## src/rtl/dpa_seq_alu.sv

```systemverilog
// Multi-cycle add/sub ALU: sums CHUNK bits per clock through a rippled carry register, valid/ready on both sides.
// Optional clamping of signed overflow results when DPA_SEQ_SATURATE_EN is defined.
module dpa_seq_alu #(
    parameter int unsigned N     = 32,
    parameter int unsigned CHUNK = 8
) (
    input  logic         clk,
    input  logic         rst_n,
    input  logic         in_valid,
    output logic         in_ready,
    input  logic [N-1:0] a,
    input  logic [N-1:0] b,
    input  logic [4:0]   aluop,
    output logic         out_valid,
    input  logic         out_ready,
    output logic [N-1:0] result,
    output logic         cout,
    output logic         negative_flag,
    output logic         overflow_flag,
    output logic         zero_flag,
    output logic         op_err
);
    localparam int unsigned STAGES = N / CHUNK;
    localparam int unsigned CW     = (STAGES > 1) ? $clog2(STAGES) : 1;

    localparam logic [4:0] OP_ADDS = 5'b00001;
    localparam logic [4:0] OP_ADDU = 5'b00010;
    localparam logic [4:0] OP_SUB  = 5'b00011;

    typedef enum logic [1:0] {IDLE, BUSY, DONE} state_t;

    state_t         state_q, state_d;
    logic [N-1:0]   a_q, a_d, b_q, b_d;
    logic [4:0]     op_q, op_d;
    logic           carry_q, carry_d;
    logic [CW-1:0]  cnt_q, cnt_d;

    logic           in_ready_d, out_valid_d, cout_d, neg_d, ovf_d, zero_d, err_d;
    logic [N-1:0]   result_d;

    logic           op_legal, op_signed;
    logic [CHUNK:0] sum;
    logic [N-1:0]   res_v;
    logic           ovf_v;
    int unsigned    off;

    assign op_legal  = (op_q == OP_ADDS) || (op_q == OP_ADDU) || (op_q == OP_SUB);
    assign op_signed = (op_q == OP_ADDS) || (op_q == OP_SUB);

    // Next-state, datapath and registered-output logic
    always_comb begin
        state_d     = state_q;
        a_d         = a_q;
        b_d         = b_q;
        op_d        = op_q;
        carry_d     = carry_q;
        cnt_d       = cnt_q;
        in_ready_d  = in_ready;
        out_valid_d = out_valid;
        result_d    = result;
        cout_d      = cout;
        neg_d       = negative_flag;
        ovf_d       = overflow_flag;
        zero_d      = zero_flag;
        err_d       = op_err;
        sum         = '0;
        res_v       = '0;
        ovf_v       = 1'b0;
        off         = CHUNK * 32'(cnt_q);

        case (state_q)
            IDLE: begin
                in_ready_d  = 1'b1;
                out_valid_d = 1'b0;
                if (in_valid && in_ready) begin
                    a_d        = a;
                    b_d        = (aluop == OP_SUB) ? ~b : b;
                    op_d       = aluop;
                    carry_d    = (aluop == OP_SUB);
                    cnt_d      = '0;
                    result_d   = '0;
                    in_ready_d = 1'b0;
                    state_d    = BUSY;
                end
            end
            BUSY: begin
                in_ready_d = 1'b0;
                if (!op_legal) begin
                    result_d    = '0;
                    cout_d      = 1'b0;
                    neg_d       = 1'b0;
                    ovf_d       = 1'b0;
                    zero_d      = 1'b1;
                    err_d       = 1'b1;
                    out_valid_d = 1'b1;
                    state_d     = DONE;
                end else begin
                    sum = {1'b0, a_q[off +: CHUNK]} + {1'b0, b_q[off +: CHUNK]}
                        + (CHUNK+1)'(carry_q);
                    result_d[off +: CHUNK] = sum[CHUNK-1:0];
                    carry_d = sum[CHUNK];
                    cnt_d   = cnt_q + CW'(1);
                    if (cnt_q == CW'(STAGES - 1)) begin
                        res_v = result_d;
                        ovf_v = op_signed ? ((a_q[N-1] == b_q[N-1]) && (res_v[N-1] != a_q[N-1]))
                                          : sum[CHUNK];
`ifdef DPA_SEQ_SATURATE_EN
                        if (op_signed && ovf_v) begin
                            res_v = a_q[N-1] ? {1'b1, {(N-1){1'b0}}} : {1'b0, {(N-1){1'b1}}};
                        end
`endif
                        result_d    = res_v;
                        cout_d      = sum[CHUNK];
                        neg_d       = op_signed & res_v[N-1];
                        ovf_d       = ovf_v;
                        zero_d      = (res_v == '0);
                        err_d       = 1'b0;
                        out_valid_d = 1'b1;
                        state_d     = DONE;
                    end
                end
            end
            DONE: begin
                in_ready_d = 1'b0;
                if (out_ready) begin
                    out_valid_d = 1'b0;
                    in_ready_d  = 1'b1;
                    state_d     = IDLE;
                end
            end
            default: begin
                state_d    = IDLE;
                in_ready_d = 1'b1;
            end
        endcase
    end

    // State, operand and output registers
    always_ff @(posedge clk or negedge rst_n) begin
        if (!rst_n) begin
            state_q       <= IDLE;
            a_q           <= '0;
            b_q           <= '0;
            op_q          <= '0;
            carry_q       <= 1'b0;
            cnt_q         <= '0;
            in_ready      <= 1'b0;
            out_valid     <= 1'b0;
            result        <= '0;
            cout          <= 1'b0;
            negative_flag <= 1'b0;
            overflow_flag <= 1'b0;
            zero_flag     <= 1'b0;
            op_err        <= 1'b0;
        end else begin
            state_q       <= state_d;
            a_q           <= a_d;
            b_q           <= b_d;
            op_q          <= op_d;
            carry_q       <= carry_d;
            cnt_q         <= cnt_d;
            in_ready      <= in_ready_d;
            out_valid     <= out_valid_d;
            result        <= result_d;
            cout          <= cout_d;
            negative_flag <= neg_d;
            overflow_flag <= ovf_d;
            zero_flag     <= zero_d;
            op_err        <= err_d;
        end
    end
endmodule

```

## config.mk

```make
export PLATFORM = asap7
export DESIGN_NAME = dpa_seq_alu
export DESIGN_NICKNAME = d
export VERILOG_FILES = /design/src/rtl/dpa_seq_alu.sv
export SDC_FILE = /design/constraint.sdc
export NUM_CORES = 1
export LEC_CHECK = 0
export BUFFER_PORTS_ARGS = -buffer_cell BUFx2_ASAP7_75t_R
export CAP_MARGIN = 20
export CORE_AREA = 1 1 13.6 20
export CORNER = TC
export DETAILED_ROUTE_END_ITERATION = 6
export DIE_AREA = 0 0 14.6 21
export GPL_TIMING_DRIVEN = 0
export PLACE_DENSITY_LB_ADDON = 0.08
export RECOVER_POWER = 50
export SYNTH_ARGS = -nofsm -noshare
export SYNTH_HDL_FRONTEND = slang
export SYNTH_SLANG_ARGS = --single-unit
```

## constraint.sdc

```tcl
# times in ps, capacitances in fF
create_clock -name clk -period 1287 [get_ports clk]
set_input_delay 193.05 -clock clk [delete_from_list [all_inputs] [get_ports clk]]
set_output_delay 193.05 -clock clk [all_outputs]
set_load 2 [all_outputs]
```

==> run_summary.xml, run 1 <==
<?xml version="1.0" encoding="UTF-8"?>
<metrics>
  <group name="logic_synthesis">
    <metric name="synth_area_per_cell" unit="um2">0.1505</metric>
    <metric name="synth.top_cell.area_share" unit="%">40.89</metric>
    <metric name="synth-async-reset-ratio" unit="%">100.0</metric>
    <metric name="post_synth_inst_count" unit="">696</metric>
    <metric name="post-synth-top-area-cell" unit="">DFFASRHQNx1_ASAP7_75t_R</metric>
    <metric name="synth.cell_area" unit="um2">104.8</metric>
    <metric name="synth_most_common_cell" unit="">DFFASRHQNx1_ASAP7_75t_R</metric>
    <metric name="ys_top_cells_by_count" unit="">DFFASRHQNx1_ASAP7_75t_R, AO21x1_ASAP7_75t_R, NAND2x1_ASAP7_75t_R</metric>
    <metric name="yosys_warnings" unit="">1</metric>
    <metric name="yosys-top-cells-area" unit="">DFFASRHQNx1_ASAP7_75t_R, AO21x1_ASAP7_75t_R, AO211x2_ASAP7_75t_R</metric>
    <metric name="synthFlopType" unit="">DFFASRHQNx1_ASAP7_75t_R</metric>
    <metric name="ys_seq_area_share" unit="%">40.89</metric>
    <metric name="postSynthRegisterBits" unit="">113</metric>
    <metric name="yosysUniqueCellTypes" unit="">47</metric>
  </group>
  <group name="global_route">
    <metric name="grt_pass1_wl" unit="um">3939</metric>
    <metric name="largest_net_degree_at_the_start_of_global_routing" unit="">45</metric>
    <metric name="first_global_vias" unit="">7297</metric>
    <metric name="grtUsageTotal" unit="%">10.55</metric>
    <metric name="global_route.overflow_total" unit="">0</metric>
  </group>
  <group name="worst_setup_path">
    <metric name="r2r-start" unit="">cnt_q[1]$_DFFE_PN0P_</metric>
    <metric name="crit_start" unit="">cnt_q[1]$_DFFE_PN0P_</metric>
    <metric name="setup.worst_path.end_class" unit="">flip-flop</metric>
    <metric name="worst_setup_path_start_kind" unit="">flip-flop</metric>
    <metric name="cp_max_fo" unit="">10</metric>
    <metric name="critical_path_class" unit="">flip-flop to flip-flop</metric>
    <metric name="cp.arrival" unit="ps">830</metric>
    <metric name="worstPathRequired" unit="ps">1352</metric>
  </group>
  <group name="sta">
    <metric name="rsz0062_at_grt" unit="">false</metric>
    <metric name="fmax" unit="GHz">1.306</metric>
    <metric name="maxSlewViolCount" unit="">0</metric>
    <metric name="worst_clock_skew" unit="ps">5.191</metric>
    <metric name="setup_tns" unit="ps">0</metric>
    <metric name="max_slew.worst_pin.slew" unit="ps">211.0</metric>
    <metric name="max-slew-margin-rel" unit="%">34.05</metric>
    <metric name="post-route-period-util" unit="%">59.47</metric>
    <metric name="layout_min_cycle_time" unit="ps">765.4</metric>
    <metric name="worst_hold_slack" unit="ps">56.60</metric>
    <metric name="fin_ws" unit="ps">521.6</metric>
    <metric name="finalSetupViolCount" unit="">0</metric>
    <metric name="final_hold_viol_count" unit="">0</metric>
  </group>
  <group name="route">
    <metric name="detail_route.wl_per_cell" unit="um">2.356</metric>
    <metric name="drt_pass1_iterations" unit="">3</metric>
    <metric name="detail_route.iter0.violations" unit="">167</metric>
    <metric name="detail_route.vias_per_cell" unit="">6.822</metric>
    <metric name="post-route-drc-count" unit="">0</metric>
    <metric name="postRouteWirelength" unit="um">2575</metric>
    <metric name="via_count_of_the_routed_design" unit="">7456</metric>
    <metric name="drt.antenna.violating_nets" unit="">0</metric>
  </group>
  <group name="place">
    <metric name="port-buffer-count" unit="">111</metric>
    <metric name="placement.cell_area" unit="um2">122.6</metric>
    <metric name="gp_congestion" unit="">0.5910</metric>
    <metric name="place.detailed.hpwl" unit="um">2091</metric>
    <metric name="pre_cts_ws" unit="ps">566.9</metric>
    <metric name="numPlacedInstances" unit="">1061</metric>
  </group>
  <group name="clock_network">
    <metric name="post_cts_resize_count" unit="">0</metric>
    <metric name="cts_tree" unit="">built</metric>
    <metric name="clk_pin_slew_worst_paths" unit="ps">14</metric>
    <metric name="clkLatencyLatePin" unit="ps">85</metric>
    <metric name="clockBufferDepth" unit="">2</metric>
    <metric name="cts_setup_buffers" unit="">0</metric>
    <metric name="cts.htree.levels" unit="">4</metric>
    <metric name="cts_buffers" unit="">17</metric>
    <metric name="holdBufCountCts" unit="">0</metric>
    <metric name="numClockSinks" unit="">113</metric>
    <metric name="clk_root_buffer_cell" unit="">BUFx4_ASAP7_75t_R</metric>
  </group>
  <group name="power">
    <metric name="pwr_density_cell" unit="nW/um2">5952</metric>
    <metric name="power_leakage" unit="nW">88.92</metric>
    <metric name="total_power" unit="uW">756.1</metric>
    <metric name="vdd.ir_drop.worst" unit="mV">1.333</metric>
  </group>
  <group name="finish">
    <metric name="finalInstanceArea" unit="um2">127.0</metric>
    <metric name="share_of_cells_above_drive_strength_1" unit="%">38.93</metric>
    <metric name="layout_area_growth_over_synthesis" unit="%">21.25</metric>
    <metric name="antenna_cells_inserted" unit="">0</metric>
    <metric name="fin_cells" unit="">1093</metric>
    <metric name="fin_util" unit="%">53.65</metric>
    <metric name="final_nets" unit="">1015</metric>
  </group>
  <group name="floorplan">
    <metric name="initial_core_util" unit="%">44.24</metric>
    <metric name="placement_rows" unit="">70</metric>
    <metric name="dieHeight" unit="um">21</metric>
    <metric name="core-area" unit="um2">236.8</metric>
    <metric name="die_area" unit="um2">306.6</metric>
    <metric name="die_width" unit="um">14.60</metric>
    <metric name="boundaryPins" unit="">112</metric>
  </group>
  <group name="run">
    <metric name="cap_violations" unit="">0</metric>
  </group>
  <group name="min_path">
    <metric name="hp-start" unit="">out_valid$_DFFE_PN0P_</metric>
    <metric name="timing.hold.worst.class" unit="">flip-flop to flip-flop</metric>
  </group>
  <group name="status">
    <metric name="outcome" unit="">completed</metric>
  </group>
</metrics>
## state kept, by name, summed over array words and instances (netlist names), 2 cells and up
name and cells:
b_q 32, cnt_q 2, a_q 32, state_q 2
result 32, op_q 5
## cells by family (layout without fill, tap and decap cells)
group | after synthesis | in the layout | share of synthesized area, %
AO/OA/AOI/OAI | 234 | 234 | 28.66
XOR/XNOR | 38 | 38 | 5.846
adder cells (fa/ha/maj) | 6 | 6 | 0.8907
buffers and inverters | 101 | 246 | 6.096
flip-flops | 113 | 113 | 40.89
other | 1 | 113 | 0.04175
AND/OR/NAND/NOR | 203 | 203 | 17.58
## layer usage
| metal | GRT usage, % | wire [um] |
|---|---|---|
| M7 | 0 | 0 |
| M6 | 0 | 0 |
| M5 | 3.492 | 106 |
| M4 | 2.754 | 179 |
| M3 | 25.20 | 1479 |
| M2 | 19.28 | 809 |
## final timing paths
| check | end | slack [ps] | cells after the start |
|---|---|---|---|
| setup / recovery | zero_flag$_DFFE_PN0P_ | 522 | 18 |
| hold / removal | out_valid$_DFFE_PN0P_ | 57 | 1 |
| setup reg to reg | zero_flag$_DFFE_PN0P_ | 522 | 18 |
| hold reg to reg | out_valid$_DFFE_PN0P_ | 57 | 1 |
| max in group asynchronous | a_q[21]$_DFFE_PN0P_ | 998 | 2 |
| min in group asynchronous | result[12]$_DFFE_PN0P_ | 127 | 1 |
## worst max-delay path, stage by stage, from the launching register on
cell and delay, ps:
DFFASRHQNx1_ASAP7_75t_R 77, BUFx2_ASAP7_75t_R 45, BUFx2_ASAP7_75t_R 44, BUFx3_ASAP7_75t_R 38, BUFx2_ASAP7_75t_R 43, NAND2x1_ASAP7_75t_R 13
OA211x2_ASAP7_75t_R 35, AO21x1_ASAP7_75t_R 30, FAx1_ASAP7_75t_R 39, INVx1_ASAP7_75t_R 22, FAx1_ASAP7_75t_R 90, AO22x1_ASAP7_75t_R 36
AO32x1_ASAP7_75t_R 27, AND4x1_ASAP7_75t_R 34, AND4x1_ASAP7_75t_R 31, AND5x1_ASAP7_75t_R 44, AND5x1_ASAP7_75t_R 42, OA211x2_ASAP7_75t_R 28
AO21x2_ASAP7_75t_R 20
## where the power goes
part           switching [mW]  internal [mW]  leakage (nW)  total, mW
Sequential             0.0360          0.150          18.9      0.186
Combinational           0.244          0.206          62.7      0.450
Clock                  0.0441         0.0752          7.39      0.119
Total                   0.324          0.432          88.9      0.756
## layout make-up
type,count,area [um2]
fillers,1255,109.8
multi-input cells,481,55.43
flip-flops and latches,113,42.84
repair buffers,113,8.238
tie cells,113,4.943
clock buffers,25,4.651
well taps,140,4.082
plain buffers,43,3.660
inverters,58,2.639
clock inverters,7,0.5395
## layout by cell type, fill, tap and decap left out, types with 3 or more instances in the layout
cell type                synthesis  final
MAJx2_ASAP7_75t_R                4      4
OA21x2_ASAP7_75t_R              31     31
OR4x1_ASAP7_75t_R                3      3
DFFASRHQNx1_ASAP7_75t_R        113    113
BUFx3_ASAP7_75t_R                5      4
BUFx8_ASAP7_75t_R                0      3
AO22x1_ASAP7_75t_R               5      5
AOI22x1_ASAP7_75t_R              4      4
TIEHIx1_ASAP7_75t_R              1    113
OA211x2_ASAP7_75t_R             18     18
BUFx2_ASAP7_75t_R               31    148
XOR2x2_ASAP7_75t_R              18     18
AO31x2_ASAP7_75t_R               3      3
AO221x1_ASAP7_75t_R              6      6
AND3x1_ASAP7_75t_R              12     12
AO32x1_ASAP7_75t_R              20     20
NOR2x1_ASAP7_75t_R              46     47
NAND2x1_ASAP7_75t_R             57     57
BUFx4f_ASAP7_75t_R               3      3
AND2x4_ASAP7_75t_R               3      3
XNOR2x2_ASAP7_75t_R             18     18
OR2x2_ASAP7_75t_R                9      9
AND4x1_ASAP7_75t_R               8      8
OAI21x1_ASAP7_75t_R              8      8
AO211x2_ASAP7_75t_R             22     22
AOI211x1_ASAP7_75t_R            13     13
OR3x1_ASAP7_75t_R                9      9
INVx4_ASAP7_75t_R                1      3
INVx1_ASAP7_75t_R               56     56
AND2x2_ASAP7_75t_R              47     47
AOI21x1_ASAP7_75t_R             17     17
AND5x1_ASAP7_75t_R               4      4
AO21x1_ASAP7_75t_R              60     60
BUFx10_ASAP7_75t_R               0     19
OAI22x1_ASAP7_75t_R             21     21
INVx3_ASAP7_75t_R                0      5
(Power assumes the default switching activity.)
==> run 2: changes to the inputs <==
ABC_AREA = 1   (was default)
CORE_AREA = 1 1 13.7 20.2   (was 1 1 13.6 20)
DIE_AREA = 0 0 14.7 21.2   (was 0 0 14.6 21)
clock period = 655 ps   (was 1287 ps; I/O delays follow)
==> run 2 against run 1 <==
Fmax up 21%; critical endpoint unchanged; synthesized cell count rose by 14%; register-to-register slack got worse by 500 ps; sequential share of layout area fell by 0.64 points; global-route usage down 0.63 points; first-iteration DRC count fell by 8.4%; die area rose by 1.6%; clock skew is 0.62 ps higher; final cell count increased by 8.9%; largest power group unchanged; routed wire length shrank 4.2%; total power grew 82%.
==> run_summary.xml, run 2 <==
<?xml version="1.0" encoding="UTF-8"?>
<metrics>
  <group name="status">
    <metric name="outcome" unit="">completed</metric>
  </group>
  <group name="worst_setup_path">
    <metric name="cp.arrival" unit="ps">698</metric>
    <metric name="critical_path_class" unit="">flip-flop to flip-flop</metric>
    <metric name="setup.worst_path.end_class" unit="">flip-flop</metric>
    <metric name="worstPathRequired" unit="ps">719</metric>
    <metric name="worst_setup_path_start_kind" unit="">flip-flop</metric>
    <metric name="cp_max_fo" unit="">10</metric>
  </group>
  <group name="sta">
    <metric name="max_slew.worst_pin.slew" unit="ps">212.7</metric>
    <metric name="fmax" unit="GHz">1.576</metric>
    <metric name="maxSlewViolCount" unit="">0</metric>
    <metric name="rsz0062_at_grt" unit="">false</metric>
    <metric name="layout_min_cycle_time" unit="ps">634.7</metric>
    <metric name="finalSetupViolCount" unit="">0</metric>
    <metric name="max-slew-margin-rel" unit="%">33.53</metric>
    <metric name="worst_clock_skew" unit="ps">5.815</metric>
    <metric name="setup_tns" unit="ps">0</metric>
    <metric name="final_hold_viol_count" unit="">0</metric>
    <metric name="post-route-period-util" unit="%">96.90</metric>
    <metric name="fin_ws" unit="ps">20.29</metric>
  </group>
  <group name="power">
    <metric name="vdd.ir_drop.worst" unit="mV">2.333</metric>
    <metric name="pwr_density_cell" unit="nW/um2">10630</metric>
    <metric name="total_power" unit="mW">1.377</metric>
    <metric name="power_leakage" unit="nW">93.68</metric>
  </group>
  <group name="logic_synthesis">
    <metric name="post_synth_inst_count" unit="">790</metric>
    <metric name="synth-async-reset-ratio" unit="%">100.0</metric>
    <metric name="ys_top_cells_by_count" unit="">NOR2x1_ASAP7_75t_R, DFFASRHQNx1_ASAP7_75t_R, INVx1_ASAP7_75t_R</metric>
    <metric name="postSynthRegisterBits" unit="">113</metric>
    <metric name="synth_area_per_cell" unit="um2">0.1350</metric>
    <metric name="synth.cell_area" unit="um2">106.7</metric>
    <metric name="yosys-top-cells-area" unit="">DFFASRHQNx1_ASAP7_75t_R, NOR2x1_ASAP7_75t_R, AO21x1_ASAP7_75t_R</metric>
    <metric name="synth_most_common_cell" unit="">NOR2x1_ASAP7_75t_R</metric>
    <metric name="ys_seq_area_share" unit="%">40.16</metric>
    <metric name="synth.top_cell.area_share" unit="%">40.16</metric>
    <metric name="yosysUniqueCellTypes" unit="">38</metric>
    <metric name="synthFlopType" unit="">DFFASRHQNx1_ASAP7_75t_R</metric>
    <metric name="yosys_warnings" unit="">1</metric>
    <metric name="post-synth-top-area-cell" unit="">DFFASRHQNx1_ASAP7_75t_R</metric>
  </group>
  <group name="clock_network">
    <metric name="holdBufCountCts" unit="">0</metric>
    <metric name="cts.htree.levels" unit="">4</metric>
    <metric name="numClockSinks" unit="">113</metric>
    <metric name="cts_tree" unit="">built</metric>
    <metric name="clk_root_buffer_cell" unit="">BUFx4_ASAP7_75t_R</metric>
    <metric name="clkLatencyLatePin" unit="ps">85</metric>
    <metric name="clockBufferDepth" unit="">2</metric>
    <metric name="cts_buffers" unit="">17</metric>
    <metric name="clk_pin_slew_worst_paths" unit="ps">15</metric>
  </group>
  <group name="global_route">
    <metric name="global_route.overflow_total" unit="">0</metric>
    <metric name="grt_pass1_wl" unit="um">3792</metric>
    <metric name="grtUsageTotal" unit="%">9.914</metric>
    <metric name="largest_net_degree_at_the_start_of_global_routing" unit="">45</metric>
    <metric name="first_global_vias" unit="">7301</metric>
  </group>
  <group name="floorplan">
    <metric name="initial_core_util" unit="%">44.66</metric>
    <metric name="core-area" unit="um2">238.8</metric>
    <metric name="dieHeight" unit="um">21.20</metric>
    <metric name="boundaryPins" unit="">112</metric>
    <metric name="placement_rows" unit="">70</metric>
    <metric name="die_width" unit="um">14.70</metric>
    <metric name="die_area" unit="um2">311.6</metric>
  </group>
  <group name="finish">
    <metric name="final-seq-area" unit="um2">42.84</metric>
    <metric name="fin_util" unit="%">54.21</metric>
    <metric name="final_nets" unit="">1112</metric>
    <metric name="mostFrequentLayoutCells" unit="">BUFx2_ASAP7_75t_R, NOR2x1_ASAP7_75t_R, DFFASRHQNx1_ASAP7_75t_R, TIEHIx1_ASAP7_75t_R, INVx1_ASAP7_75t_R</metric>
    <metric name="layout_area_growth_over_synthesis" unit="%">21.39</metric>
    <metric name="most_common_library_cell_in_the_layout_ignoring_fill_and_taps" unit="">BUFx2_ASAP7_75t_R</metric>
    <metric name="antenna_cells_inserted" unit="">0</metric>
    <metric name="combined_area_of_the_multi_input_logic_cells" unit="um2">54.14</metric>
    <metric name="biggestRegsByFlops" unit="">a_q: 32 flops, b_q: 32 flops, result: 32 flops</metric>
    <metric name="share_of_cells_above_drive_strength_1" unit="%">25.90</metric>
    <metric name="fill_count" unit="">1438</metric>
  </group>
  <group name="route">
    <metric name="post-route-drc-count" unit="">0</metric>
    <metric name="postRouteWirelength" unit="um">2468</metric>
    <metric name="detail_route.iter0.violations" unit="">153</metric>
    <metric name="via_count_of_the_routed_design" unit="">7525</metric>
    <metric name="detail_route.vias_per_cell" unit="">6.324</metric>
    <metric name="drt.antenna.violating_nets" unit="">0</metric>
    <metric name="drt_pass1_iterations" unit="">4</metric>
    <metric name="detail_route.wl_per_cell" unit="um">2.074</metric>
  </group>
  <group name="place">
    <metric name="pre_cts_ws" unit="ps">-78.84</metric>
    <metric name="port-buffer-count" unit="">111</metric>
    <metric name="gp_congestion" unit="">0.5742</metric>
    <metric name="place.detailed.hpwl" unit="um">1943</metric>
  </group>
  <group name="run">
    <metric name="cap_violations" unit="">0</metric>
  </group>
  <group name="min_path">
    <metric name="timing.hold.worst.class" unit="">input port to flip-flop</metric>
  </group>
</metrics>
-- run 2: cell types whose count changed in the layout (fill, tap and decap cells not counted), moves of 23 or more --
| cell | change |
|---|---|
| AOI21x1_ASAP7_75t_R | +23 |
| AO21x1_ASAP7_75t_R | +38 |
| INVx1_ASAP7_75t_R | +48 |
| OA21x2_ASAP7_75t_R | -27 |
| AND2x2_ASAP7_75t_R | -31 |
| OAI21x1_ASAP7_75t_R | +26 |
| NOR2x1_ASAP7_75t_R | +96 |
-- run 2: cell families after synthesis --
logic type | Yosys count | synth area share, %
DFF | 113 | 40.16
buffers and inverters | 154 | 9.036
xor gates and xnor gates | 41 | 6.165
other | 1 | 0.04101
adders and majority gates | 2 | 0.3828
and+or+nand+nor | 259 | 22.34
AOI/OAI and AO/OA | 220 | 21.87
-- run 2: cell type report --
type,instances,share of cell area [%]
inverter,110,3.874
clock buffer,25,3.694
multi-input combinational,522,41.81
clock inverter,7,0.3941
timing repair buffer,116,6.565
tie,113,3.818
sequential,113,33.09
buffer,44,3.604
tap,140,3.153
-- run 2: worst paths after layout --
check | from | slack (ps) | to | cells past startpoint
max | cnt_q[0]$_DFFE_PN0P_ | 20 | zero_flag$_DFFE_PN0P_ | 19
min | a[10] | 33 | a_q[10]$_DFFE_PN0P_ | 2
max reg2reg | cnt_q[0]$_DFFE_PN0P_ | 20 | zero_flag$_DFFE_PN0P_ | 19
min reg2reg | result[3]$_DFFE_PN0P_ | 57 | result[3]$_DFFE_PN0P_ | 1
max in group asynchronous | rst_n | 452 | a_q[14]$_DFFE_PN0P_ | 2
min in group asynchronous | rst_n | 36 | result[8]$_DFFE_PN0P_ | 1
-- run 2: power breakdown --
| part | total, mW | switching [mW] | internal, mW |
|---|---|---|---|
| clock | 0.241 | 0.0888 | 0.152 |
| sequential | 0.341 | 0.0576 | 0.283 |
| combinational | 0.794 | 0.476 | 0.318 |
-- run 2: stage by stage --
stage	std cells	instance area [um2]	hold WS, ps
2_1_floorplan	902	111.6	56.07
3_3_place_gp	1153	123.7	57.38
3_5_place_dp	1155	124.6	57.78
4_1_cts	1189	130.1	24.34
5_1_grt	1190	129.5	26.64
6_report	1190	129.5	33.28
-- run 2: worst max-delay path, stage by stage (launching register included) --
cell	delay (ps)
DFFASRHQNx1_ASAP7_75t_R	68
BUFx12f_ASAP7_75t_R	30
BUFx4f_ASAP7_75t_R	30
NAND2x1_ASAP7_75t_R	32
BUFx3_ASAP7_75t_R	38
INVx3_ASAP7_75t_R	25
AO221x1_ASAP7_75t_R	42
FAx1_ASAP7_75t_R	108
NOR2x1_ASAP7_75t_R	31
AO21x1_ASAP7_75t_R	30
OR4x1_ASAP7_75t_R	41
NOR2x1_ASAP7_75t_R	16
OAI21x1_ASAP7_75t_R	14
NOR2x1_ASAP7_75t_R	19
NAND3x1_ASAP7_75t_R	13
NOR2x1_ASAP7_75t_R	14
NAND2x1_ASAP7_75t_R	11
NOR2x1_ASAP7_75t_R	13
NAND2x1_ASAP7_75t_R	12
AOI21x1_ASAP7_75t_R	12
-- run 2: per-layer routing --
layer / wire length (um) / track usage [%]
M2: 855 / 19.35
M3: 1366 / 22.49
M4: 151 / 2.407
M5: 93 / 3.648
M6: 0 / 0
M7: 0 / 0
-- run 2: what timing repair did --
| action | in CTS | in global routing |
|---|---|---|
| setup buffers | 2 | 1 |
| resized for setup | 2 | 0 |
| endpoints found under the setup margin | 1 | 1 |
| pin swaps | 1 | 1 |
| hold endpoints to repair | 0 | 0 |
